[config.mk]
export PLATFORM = asap7
export DESIGN_NAME = writeback_stage
export DESIGN_NICKNAME = d
export VERILOG_FILES = /design/src/rtl/writeback_stage.sv
export SDC_FILE = /design/constraint.sdc
export NUM_CORES = 1
export LEC_CHECK = 0
export BUFFER_PORTS_ARGS = -buffer_cell BUFx4_ASAP7_75t_R
export CAP_MARGIN = 20
export CORE_MARGIN = 2
export CORE_UTILIZATION = 40
export CORNER = WC
export CTS_CLUSTER_SIZE = 12
export DETAILED_ROUTE_END_ITERATION = 6
export MAX_ROUTING_LAYER = M5
export SETUP_SLACK_MARGIN = 5.0
export SYNTH_ARGS = -nofsm -noshare
export SYNTH_HDL_FRONTEND = slang
export SYNTH_SLANG_ARGS = --single-unit
[constraint.sdc]
# times in ps, capacitances in fF
create_clock -name clk_i -period 570 [get_ports clk_i]
set_input_delay 114 -clock clk_i [delete_from_list [all_inputs] [get_ports clk_i]]
set_output_delay 114 -clock clk_i [all_outputs]
set_load 2 [all_outputs]
[src/rtl/writeback_stage.sv]
// Writeback stage: sole driver of the register-file write port.
// Loads bypass everything; ALU results queue in a small in-order FIFO and
// flow straight through when nothing else is waiting. Writes to r15 become
// a PC redirect instead of a register write.
// Optional operand forwarding lookup is enabled with `define WB_FWD_EN.
module writeback_stage #(
   parameter int unsigned DEPTH = 2,
   parameter int unsigned CW    = 2
) (
   input  logic          clk_i,
   input  logic          rst_i,
   input  logic          alu_valid_i,
   output logic          alu_ready_o,
   input  logic [3:0]    alu_addr_i,
   input  logic [31:0]   alu_data_i,
   input  logic          mem_valid_i,
   input  logic [3:0]    mem_addr_i,
   input  logic [31:0]   mem_data_i,
   output logic          wr_en_o,
   output logic [3:0]    wr_addr_o,
   output logic [31:0]   wr_data_o,
   output logic          pc_wr_en_o,
   output logic [31:0]   pc_wr_data_o,
`ifdef WB_FWD_EN
   input  logic [3:0]    q1_addr_i,
   input  logic [3:0]    q2_addr_i,
   output logic          q1_hit_o,
   output logic          q2_hit_o,
   output logic [31:0]   q1_data_o,
   output logic [31:0]   q2_data_o,
`endif
   output logic [CW-1:0] pending_o
);

   localparam int unsigned PW = (DEPTH > 1) ? $clog2(DEPTH) : 1;
   localparam logic [3:0]  PcAddr = 4'hF;

   logic [3:0]    fifo_addr_q [DEPTH];
   logic [31:0]   fifo_data_q [DEPTH];
   logic [PW-1:0] wptr_q, wptr_d, rptr_q, rptr_d;
   logic [CW-1:0] count_q, count_d;

   logic          wr_en_q, wr_en_d;
   logic [3:0]    wr_addr_q, wr_addr_d;
   logic [31:0]   wr_data_q, wr_data_d;
   logic          pc_wr_en_q, pc_wr_en_d;
   logic [31:0]   pc_wr_data_q, pc_wr_data_d;

   logic          empty, full, push, sel_pop, sel_flow, fifo_wr, sel_valid;
   logic [3:0]    sel_addr;
   logic [31:0]   sel_data;

   // Source selection and FIFO bookkeeping; ready depends on count only.
   always_comb begin
      empty       = (count_q == '0);
      full        = (count_q == CW'(DEPTH));
      alu_ready_o = !full;
      push        = alu_valid_i && !full;
      sel_pop     = !mem_valid_i && !empty;
      sel_flow    = !mem_valid_i && empty && push;
      fifo_wr     = push && !sel_flow;
      sel_valid   = mem_valid_i || !empty || push;
      sel_addr    = alu_addr_i;
      sel_data    = alu_data_i;
      if (mem_valid_i) begin
         sel_addr = mem_addr_i;
         sel_data = mem_data_i;
      end else if (!empty) begin
         sel_addr = fifo_addr_q[rptr_q];
         sel_data = fifo_data_q[rptr_q];
      end
      wptr_d  = fifo_wr ? wptr_q + PW'(1) : wptr_q;
      rptr_d  = sel_pop ? rptr_q + PW'(1) : rptr_q;
      count_d = count_q + CW'(fifo_wr) - CW'(sel_pop);
   end

   // Output register next state; address/data hold when nothing is written.
   always_comb begin
      wr_en_d      = 1'b0;
      wr_addr_d    = wr_addr_q;
      wr_data_d    = wr_data_q;
      pc_wr_en_d   = 1'b0;
      pc_wr_data_d = pc_wr_data_q;
      if (sel_valid) begin
         if (sel_addr == PcAddr) begin
            pc_wr_en_d   = 1'b1;
            pc_wr_data_d = sel_data;
         end else begin
            wr_en_d   = 1'b1;
            wr_addr_d = sel_addr;
            wr_data_d = sel_data;
         end
      end
   end

   // Control state and output registers, cleared asynchronously.
   always_ff @(posedge clk_i or posedge rst_i) begin
      if (rst_i) begin
         wptr_q       <= '0;
         rptr_q       <= '0;
         count_q      <= '0;
         wr_en_q      <= 1'b0;
         wr_addr_q    <= '0;
         wr_data_q    <= '0;
         pc_wr_en_q   <= 1'b0;
         pc_wr_data_q <= '0;
      end else begin
         wptr_q       <= wptr_d;
         rptr_q       <= rptr_d;
         count_q      <= count_d;
         wr_en_q      <= wr_en_d;
         wr_addr_q    <= wr_addr_d;
         wr_data_q    <= wr_data_d;
         pc_wr_en_q   <= pc_wr_en_d;
         pc_wr_data_q <= pc_wr_data_d;
      end
   end

   // FIFO storage; contents are only meaningful below count, so no reset.
   always_ff @(posedge clk_i) begin
      if (fifo_wr) begin
         fifo_addr_q[wptr_q] <= alu_addr_i;
         fifo_data_q[wptr_q] <= alu_data_i;
      end
   end

   assign wr_en_o      = wr_en_q;
   assign wr_addr_o    = wr_addr_q;
   assign wr_data_o    = wr_data_q;
   assign pc_wr_en_o   = pc_wr_en_q;
   assign pc_wr_data_o = pc_wr_data_q;
   assign pending_o    = count_q;

`ifdef WB_FWD_EN
   // Returns {hit, data}: output register first, then FIFO oldest to
   // youngest so the youngest match wins. r15 never hits.
   function automatic logic [32:0] fwd_lookup(input logic [3:0] a);
      logic [32:0] r;
      r = '0;
      if (wr_en_q && wr_addr_q == a) r = {1'b1, wr_data_q};
      for (int unsigned i = 0; i < DEPTH; i++) begin
         if (CW'(i) < count_q && fifo_addr_q[rptr_q + PW'(i)] == a) begin
            r = {1'b1, fifo_data_q[rptr_q + PW'(i)]};
         end
      end
      if (a == PcAddr) r = '0;
      return r;
   endfunction

   // Combinational forwarding lookups for two read operands.
   always_comb begin
      {q1_hit_o, q1_data_o} = fwd_lookup(q1_addr_i);
      {q2_hit_o, q2_data_o} = fwd_lookup(q2_addr_i);
   end
`endif

endmodule

==> impl_metrics.json, run 1 <==
{
  "status": "finished clean",
  "ant_nets": 0,
  "dr.pass1.iters": 4,
  "clk_latency_ps": 125,
  "p_leak_nw": 1340,
  "hold_path.startpoint": "alu_data_i[2]",
  "num_rows": 60,
  "setup_tns_ps": 0,
  "drc": 0,
  "first_global_vias": 6951,
  "r2r-end": "wr_data_o[4]$_DFFE_PP0P_",
  "grt_max_degree": 65,
  "period_share_pct": 95.6,
  "synthCells": 787,
  "via_per_inst": 6.88,
  "worst_ep_arrival_time_ps": 431,
  "worstPathMaxFanout": 25,
  "fin_util_pct": 49.6,
  "use_m3_pct": 13.0,
  "grt_util_m2_pct": 18.2,
  "rr_worst_depth": 6,
  "yosys.area_share.simple_pct": 17.2,
  "worst_slew_pin_slew_ps": 205,
  "htree_levels": 4,
  "crit_required_ps": 456,
  "max_slew_margin_pct": 36.1,
  "synthAdderAreaFrac_pct": 0,
  "route.vias.total": 7704,
  "cts_num_sinks": 146,
  "cp-start-kind": "register",
  "initialDrtViolationCount": 241,
  "cts_hold_buffers": 0,
  "syn_area_um2": 109,
  "gp_congestion": 0.622,
  "yosysWarnings": 1,
  "core_um2": 267,
  "io_pins": 149,
  "die-area_um2": 422,
  "postCtsSetupRepairBufs": 0,
  "clockBufferDepth": 2,
  "nets": 1063,
  "ys.flop_type": "DFFASRHQNx1",
  "port-buffer-count": 148,
  "r2r_setup_slack_ps": 33,
  "p_int_w": 0.000943,
  "die_w_um": 20.5,
  "grt_util_m4_pct": 2.53,
  "endpoint_kind": "primary output",
  "fmax_mhz": 1840,
  "routed_wl_um": 2660,
  "num_antenna_cells": 0,
  "numCtsBuffers": 17,
  "peakVddDrop_v": 0.00445,
  "synth_comb_area_leader": "compound AO/OA/AOI/OAI gates",
  "drv_slew": 0,
  "async_flop_share_pct": 50.7,
  "startpoint": "pending_o[1]$_DFF_PP0_",
  "synth_xor_area_share_pct": 0.439,
  "avgSynthCellArea_um2": 0.139,
  "ctsRootBufferMaster": "BUFx4",
  "synth-compound-area-share_pct": 27.0,
  "numPlacedInstances": 1088,
  "cts_resized": 5,
  "track_usage_pct": 9.72,
  "dp_hpwl_um": 1960,
  "grt.overflow.total": 0,
  "p_comb_share_pct": 48.9,
  "seqPwrFrac_pct": 35.7,
  "grt_first_pass_wirelength_um": 4030,
  "hold_violations": 0,
  "dieHeight_um": 20.5,
  "endpoint": "alu_ready_o",
  "gr-max-usage-layer": "M2",
  "syn2layout_area_growth_pct": 20.8,
  "synthDistinctLibCells": 33,
  "hold_path.class": "in2reg",
  "switching_share_pct": 34.0,
  "fin_ws_ps": 25.2,
  "holdWs_ps": 35.7,
  "wl_per_cell_um": 2.38,
  "dp_slack_ps": -19.9,
  "path_clk_slew_ps": 24,
  "start_util_pct": 41.0,
  "final_cell_count_no_fill": 1120,
  "max_cap_viol_count": 0,
  "netSwitchingPower_w": 0.000487,
  "rsz0062_at_grt": "false",
  "fin_skew_ps": 10.0,
  "fin_crit_ps": 545,
  "r2r-start": "rptr_q$_DFFE_PP0P_",
  "ys_ff_latch": 146,
  "pwr-share-clk_pct": 15.4,
  "seq_area_frac_synth_pct": 44.8,
  "power.density_nw_per_um2": 10800,
  "tritoncts": "built",
  "path_class": "reg2out",
  "setup_violations": 0,
  "drive_gt1_share_pct": 43.2
}
## Yosys cell counts (3+ instances only)
master       number  share of area [%]
BUFx2            47                3.1
AOI21x1           7               0.75
AO21x1           43                3.4
BUFx3             6               0.48
AND3x1           22                1.8
AND2x2           11               0.88
DFFASRHQNx1      74                 26
BUFx6f            5               0.67
OR3x1             4               0.32
NOR2x1           38                3.0
OA21x2           68                6.3
AO21x2           28                2.6
OA211x2          65                6.9
BUFx4f            3               0.32
BUFx12f           6                1.4
DFFHQNx1         72                 19
OR4x1            32                3.0
AO221x1          12                1.6
INVx1           112                4.5
NAND2x1          75                6.0
OR2x2            21                1.7
OA31x2           20                4.0
AO211x2           4               0.85
## worst min-delay path by stage
stage | cells past startpoint | slack [ps] | end
2_1_floorplan | 1 | 81 | wr_addr_o[1]$_DFFE_PP0P_
3_3_place_gp | 1 | 85 | wr_addr_o[3]$_DFFE_PP0P_
3_5_place_dp | 1 | 85 | wr_addr_o[0]$_DFFE_PP0P_
4_1_cts | 2 | 33 | fifo_data_q[0][23]$_DFFE_PP_
5_1_grt | 2 | 29 | fifo_data_q[0][6]$_DFFE_PP_
6_report | 2 | 36 | fifo_data_q[0][2]$_DFFE_PP_
## layout make-up
type / count / area, um2
fillers: 1458 / 135
clock buffers: 22 / 4.13
multi-input cells: 461 / 48.9
inverters: 112 / 4.93
repair buffers: 175 / 17.6
tie cells: 74 / 3.24
clock inverters: 10 / 0.904
flip-flops and latches: 146 / 49.0
well taps: 120 / 3.50
## stage by stage
step	area, um2	power, W
5_1_grt	132	0.00149
6_report	132	0.00143
4_1_cts	132	0.00144
3_3_place_gp	127	0.00122
2_1_floorplan	113	0.00107
3_5_place_dp	127	0.00122
## layer usage
metal / part of all wire, % / routed length, um
M2: 43 / 1150
M3: 43 / 1140
M4: 8.2 / 219
M5: 5.9 / 157
M6: 0 / 0
M7: 0 / 0
## logic make-up (layout without fill, tap and decap cells)
group,after synthesis,after routing
compound gates,251,251
xor+xnor,3,3
buf+inv,179,319
flops,146,146
other cells,1,74
simple gates,207,207
## power by group through the flow
stage	Clock (W)	Sequential, W	Combinational (W)
6_report	0.000221	0.000511	0.000700
5_1_grt	0.000232	0.000518	0.000739
4_1_cts	0.000223	0.000512	0.000706
3_5_place_dp	0	0.000518	0.000703
3_3_place_gp	0	0.000518	0.000703
2_1_floorplan	0	0.000511	0.000556
## registers in the layout, summed over array words and instances (netlist names), 2 cells and up
name	count
pc_wr_data_o	32
pending_o	2
wr_data_o	32
fifo_addr_q	8
wr_addr_o	4
fifo_data_q	64
## placed cells by master, fill, tap and decap left out, types with 2 or more instances in the layout
cell | synthesis | layout
AND4x1 | 2 | 2
AO21x2 | 28 | 28
NAND2x1 | 75 | 75
AND3x1 | 22 | 22
AO211x2 | 4 | 4
NOR2x1 | 38 | 38
OA211x2 | 65 | 65
OR3x1 | 4 | 4
OA31x2 | 20 | 20
TIEHIx1 | 1 | 74
BUFx4 | 0 | 149
AND2x2 | 11 | 11
AO221x1 | 12 | 12
OR2x2 | 21 | 21
XNOR2x2 | 2 | 2
INVx6 | 0 | 2
BUFx3 | 6 | 9
DFFASRHQNx1 | 74 | 74
INVx5 | 0 | 2
AOI21x1 | 7 | 7
INVx4 | 0 | 2
INVx3 | 0 | 5
INVx1 | 112 | 111
BUFx2 | 47 | 14
BUFx6f | 5 | 5
AO21x1 | 43 | 43
BUFx10 | 0 | 19
OR4x1 | 32 | 32
DFFHQNx1 | 72 | 72
OA21x2 | 68 | 68
## critical path, stage by stage, from the launching register on
cell	delay [ps]
DFFASRHQNx1	124
BUFx6f	61
INVx1	41
NAND2x1	27
BUFx4	52
No activity file was read; power rests on OpenSTA's default activity.
==> run 2: changes to the inputs <==
--- a/config.mk
+++ b/config.mk
@@ -13,6 +13,7 @@
 export CTS_CLUSTER_SIZE = 12
 export DETAILED_ROUTE_END_ITERATION = 6
 export MAX_ROUTING_LAYER = M5
+export RECOVER_POWER = 25
 export SETUP_SLACK_MARGIN = 5.0
 export SYNTH_ARGS = -nofsm -noshare
 export SYNTH_HDL_FRONTEND = slang
==> impl_metrics.json, run 2 (synthesized netlist as in run 1, its figures left out) <==
{
  "dr.pass1.iters": 4,
  "fmax_mhz": 1840,
  "worstPathMaxFanout": 25,
  "num_antenna_cells": 0,
  "crit_required_ps": 456,
  "worst_slew_pin_slew_ps": 493,
  "path_clk_slew_ps": 24,
  "ctsRootBufferMaster": "BUFx4",
  "fin_crit_ps": 545,
  "switching_share_pct": 34.0,
  "die_w_um": 20.5,
  "final_common_cell": "BUFx4",
  "layout_common_cells": "BUFx4 (149), INVx1 (112), NAND2x1 (75), DFFASRHQNx1 (74), TIEHIx1 (74)",
  "power.density_nw_per_um2": 10800,
  "largest_reg_flops": 64,
  "via_per_inst": 6.88,
  "crit_buf_inv": 3,
  "period_share_pct": 95.6,
  "path_class": "reg2out",
  "rsz0062_at_grt": "false",
  "grt_first_pass_wirelength_um": 4030,
  "core_um2": 267,
  "start_util_pct": 41.0,
  "grt_util_m4_pct": 2.53,
  "setup_tns_ps": 0,
  "grt.overflow.total": 0,
  "first_global_vias": 6951,
  "port-buffer-count": 148,
  "max_cap_viol_count": 0,
  "clk_latency_ps": 125,
  "p_comb_share_pct": 48.9,
  "routed_wl_um": 2660,
  "wl_per_cell_um": 2.38,
  "track_usage_pct": 9.72,
  "drv_slew": 39,
  "clockBufferDepth": 2,
  "hold_path.class": "in2reg",
  "cts_resized": 5,
  "seqPwrFrac_pct": 35.7,
  "peakVddDrop_v": 0.00445,
  "numCtsBuffers": 17,
  "syn2layout_area_growth_pct": 20.7,
  "cts_hold_buffers": 0,
  "drc": 0,
  "regMostFlops": "fifo_data_q",
  "cts_num_sinks": 146,
  "dp_hpwl_um": 1960,
  "max_slew_margin_pct": -54.0,
  "gp_congestion": 0.622,
  "fin_total_pwr_w": 0.00143,
  "route.vias.total": 7705,
  "use_m3_pct": 13.0,
  "netSwitchingPower_w": 0.000486,
  "worst_path_dominant_cell_family": "buffers and inverters",
  "crit_chain": "BUFx6f > INVx1 > NAND2x1 > BUFx4",
  "cp_slowest_stage_delay_ps": 124,
  "htree_levels": 4,
  "worst_ep_arrival_time_ps": 431,
  "p_leak_nw": 1340,
  "status": "finished with violations",
  "pwr-share-clk_pct": 15.4,
  "tritoncts": "built",
  "initialDrtViolationCount": 241,
  "p_int_w": 0.000943,
  "drive_gt1_share_pct": 43.1,
  "num_rows": 60,
  "io_pins": 149,
  "dieHeight_um": 20.5,
  "grt_util_m2_pct": 18.2,
  "postCtsSetupRepairBufs": 0,
  "nFillCells": 1461,
  "holdWs_ps": 35.7,
  "nets": 1063,
  "fin_skew_ps": 10.0,
  "grt_max_degree": 65,
  "violations": "slew limit",
  "setup_violations": 0,
  "endpoint_kind": "primary output",
  "gr-max-usage-layer": "M2",
  "cp-start-kind": "register",
  "ant_nets": 0,
  "slowest_stage": "DFFASRHQNx1",
  "hold_violations": 0,
  "die-area_um2": 422
}
run 2: path summary, 6_finish.rpt:
check                                         startpoint                     endpoint  slack [ps]  cells past startpoint
worst max-delay path              pending_o[1]$_DFF_PP0_                  alu_ready_o          25                      4
worst min-delay path                       alu_data_i[2]  fifo_data_q[0][2]$_DFFE_PP_          36                      2
worst max register to register        rptr_q$_DFFE_PP0P_     wr_data_o[4]$_DFFE_PP0P_          33                      6
worst min register to register  wr_addr_o[0]$_DFFE_PP0P_     wr_addr_o[0]$_DFFE_PP0P_          83                      1
max in group asynchronous                          rst_i       pending_o[0]$_DFF_PP0_         178                      3
min in group asynchronous                          rst_i     wr_data_o[5]$_DFFE_PP0P_         136                      2
run 2: final cells by class:
class                   count  area [um2]  area share [%]
clock buffers              22        4.13            3.12
repair buffers            175        17.6            13.3
clock inverters            10       0.904           0.684
multi-input cells         461        48.9            37.0
tie cells                  74        3.24            2.45
flip-flops and latches    146        49.0            37.1
inverters                 112        4.90            3.71
well taps                 120        3.50            2.65
run 2: worst register-to-register path: cells and delay by family (launching register included):
kind | cells | stage delay [ps]
AOI/OAI and AO/OA | 4 | 227
DFF | 1 | 134
buffers and inverters | 2 | 146
run 2: through the flow:
stage	instance area [um2]	instances	setup slack, ps	utilization, %
after floorplan	113	860	109	-
after global placement	127	1088	-12.4	47.6
after detailed placement	127	1088	-19.9	47.6
after CTS	132	1120	16.4	49.6
after global routing	132	1120	5.51	49.5
final	132	1120	25.2	49.5
run 2: power groups by stage:
stage | combinational, W | sequential (W) | clock (W)
4_1_cts | 0.000706 | 0.000512 | 0.000223
3_5_place_dp | 0.000703 | 0.000518 | 0
6_report | 0.000700 | 0.000511 | 0.000221
5_1_grt | 0.000739 | 0.000518 | 0.000232
2_1_floorplan | 0.000556 | 0.000511 | 0
3_3_place_gp | 0.000703 | 0.000518 | 0
run 2: per-layer routing:
layer | up-vias | routed length, um
M1 | 2982 | -
M2 | 4230 | 1150
M3 | 390 | 1140
M4 | 103 | 220
M5 | 0 | 157
M6 | 0 | 0
M7 | - | 0
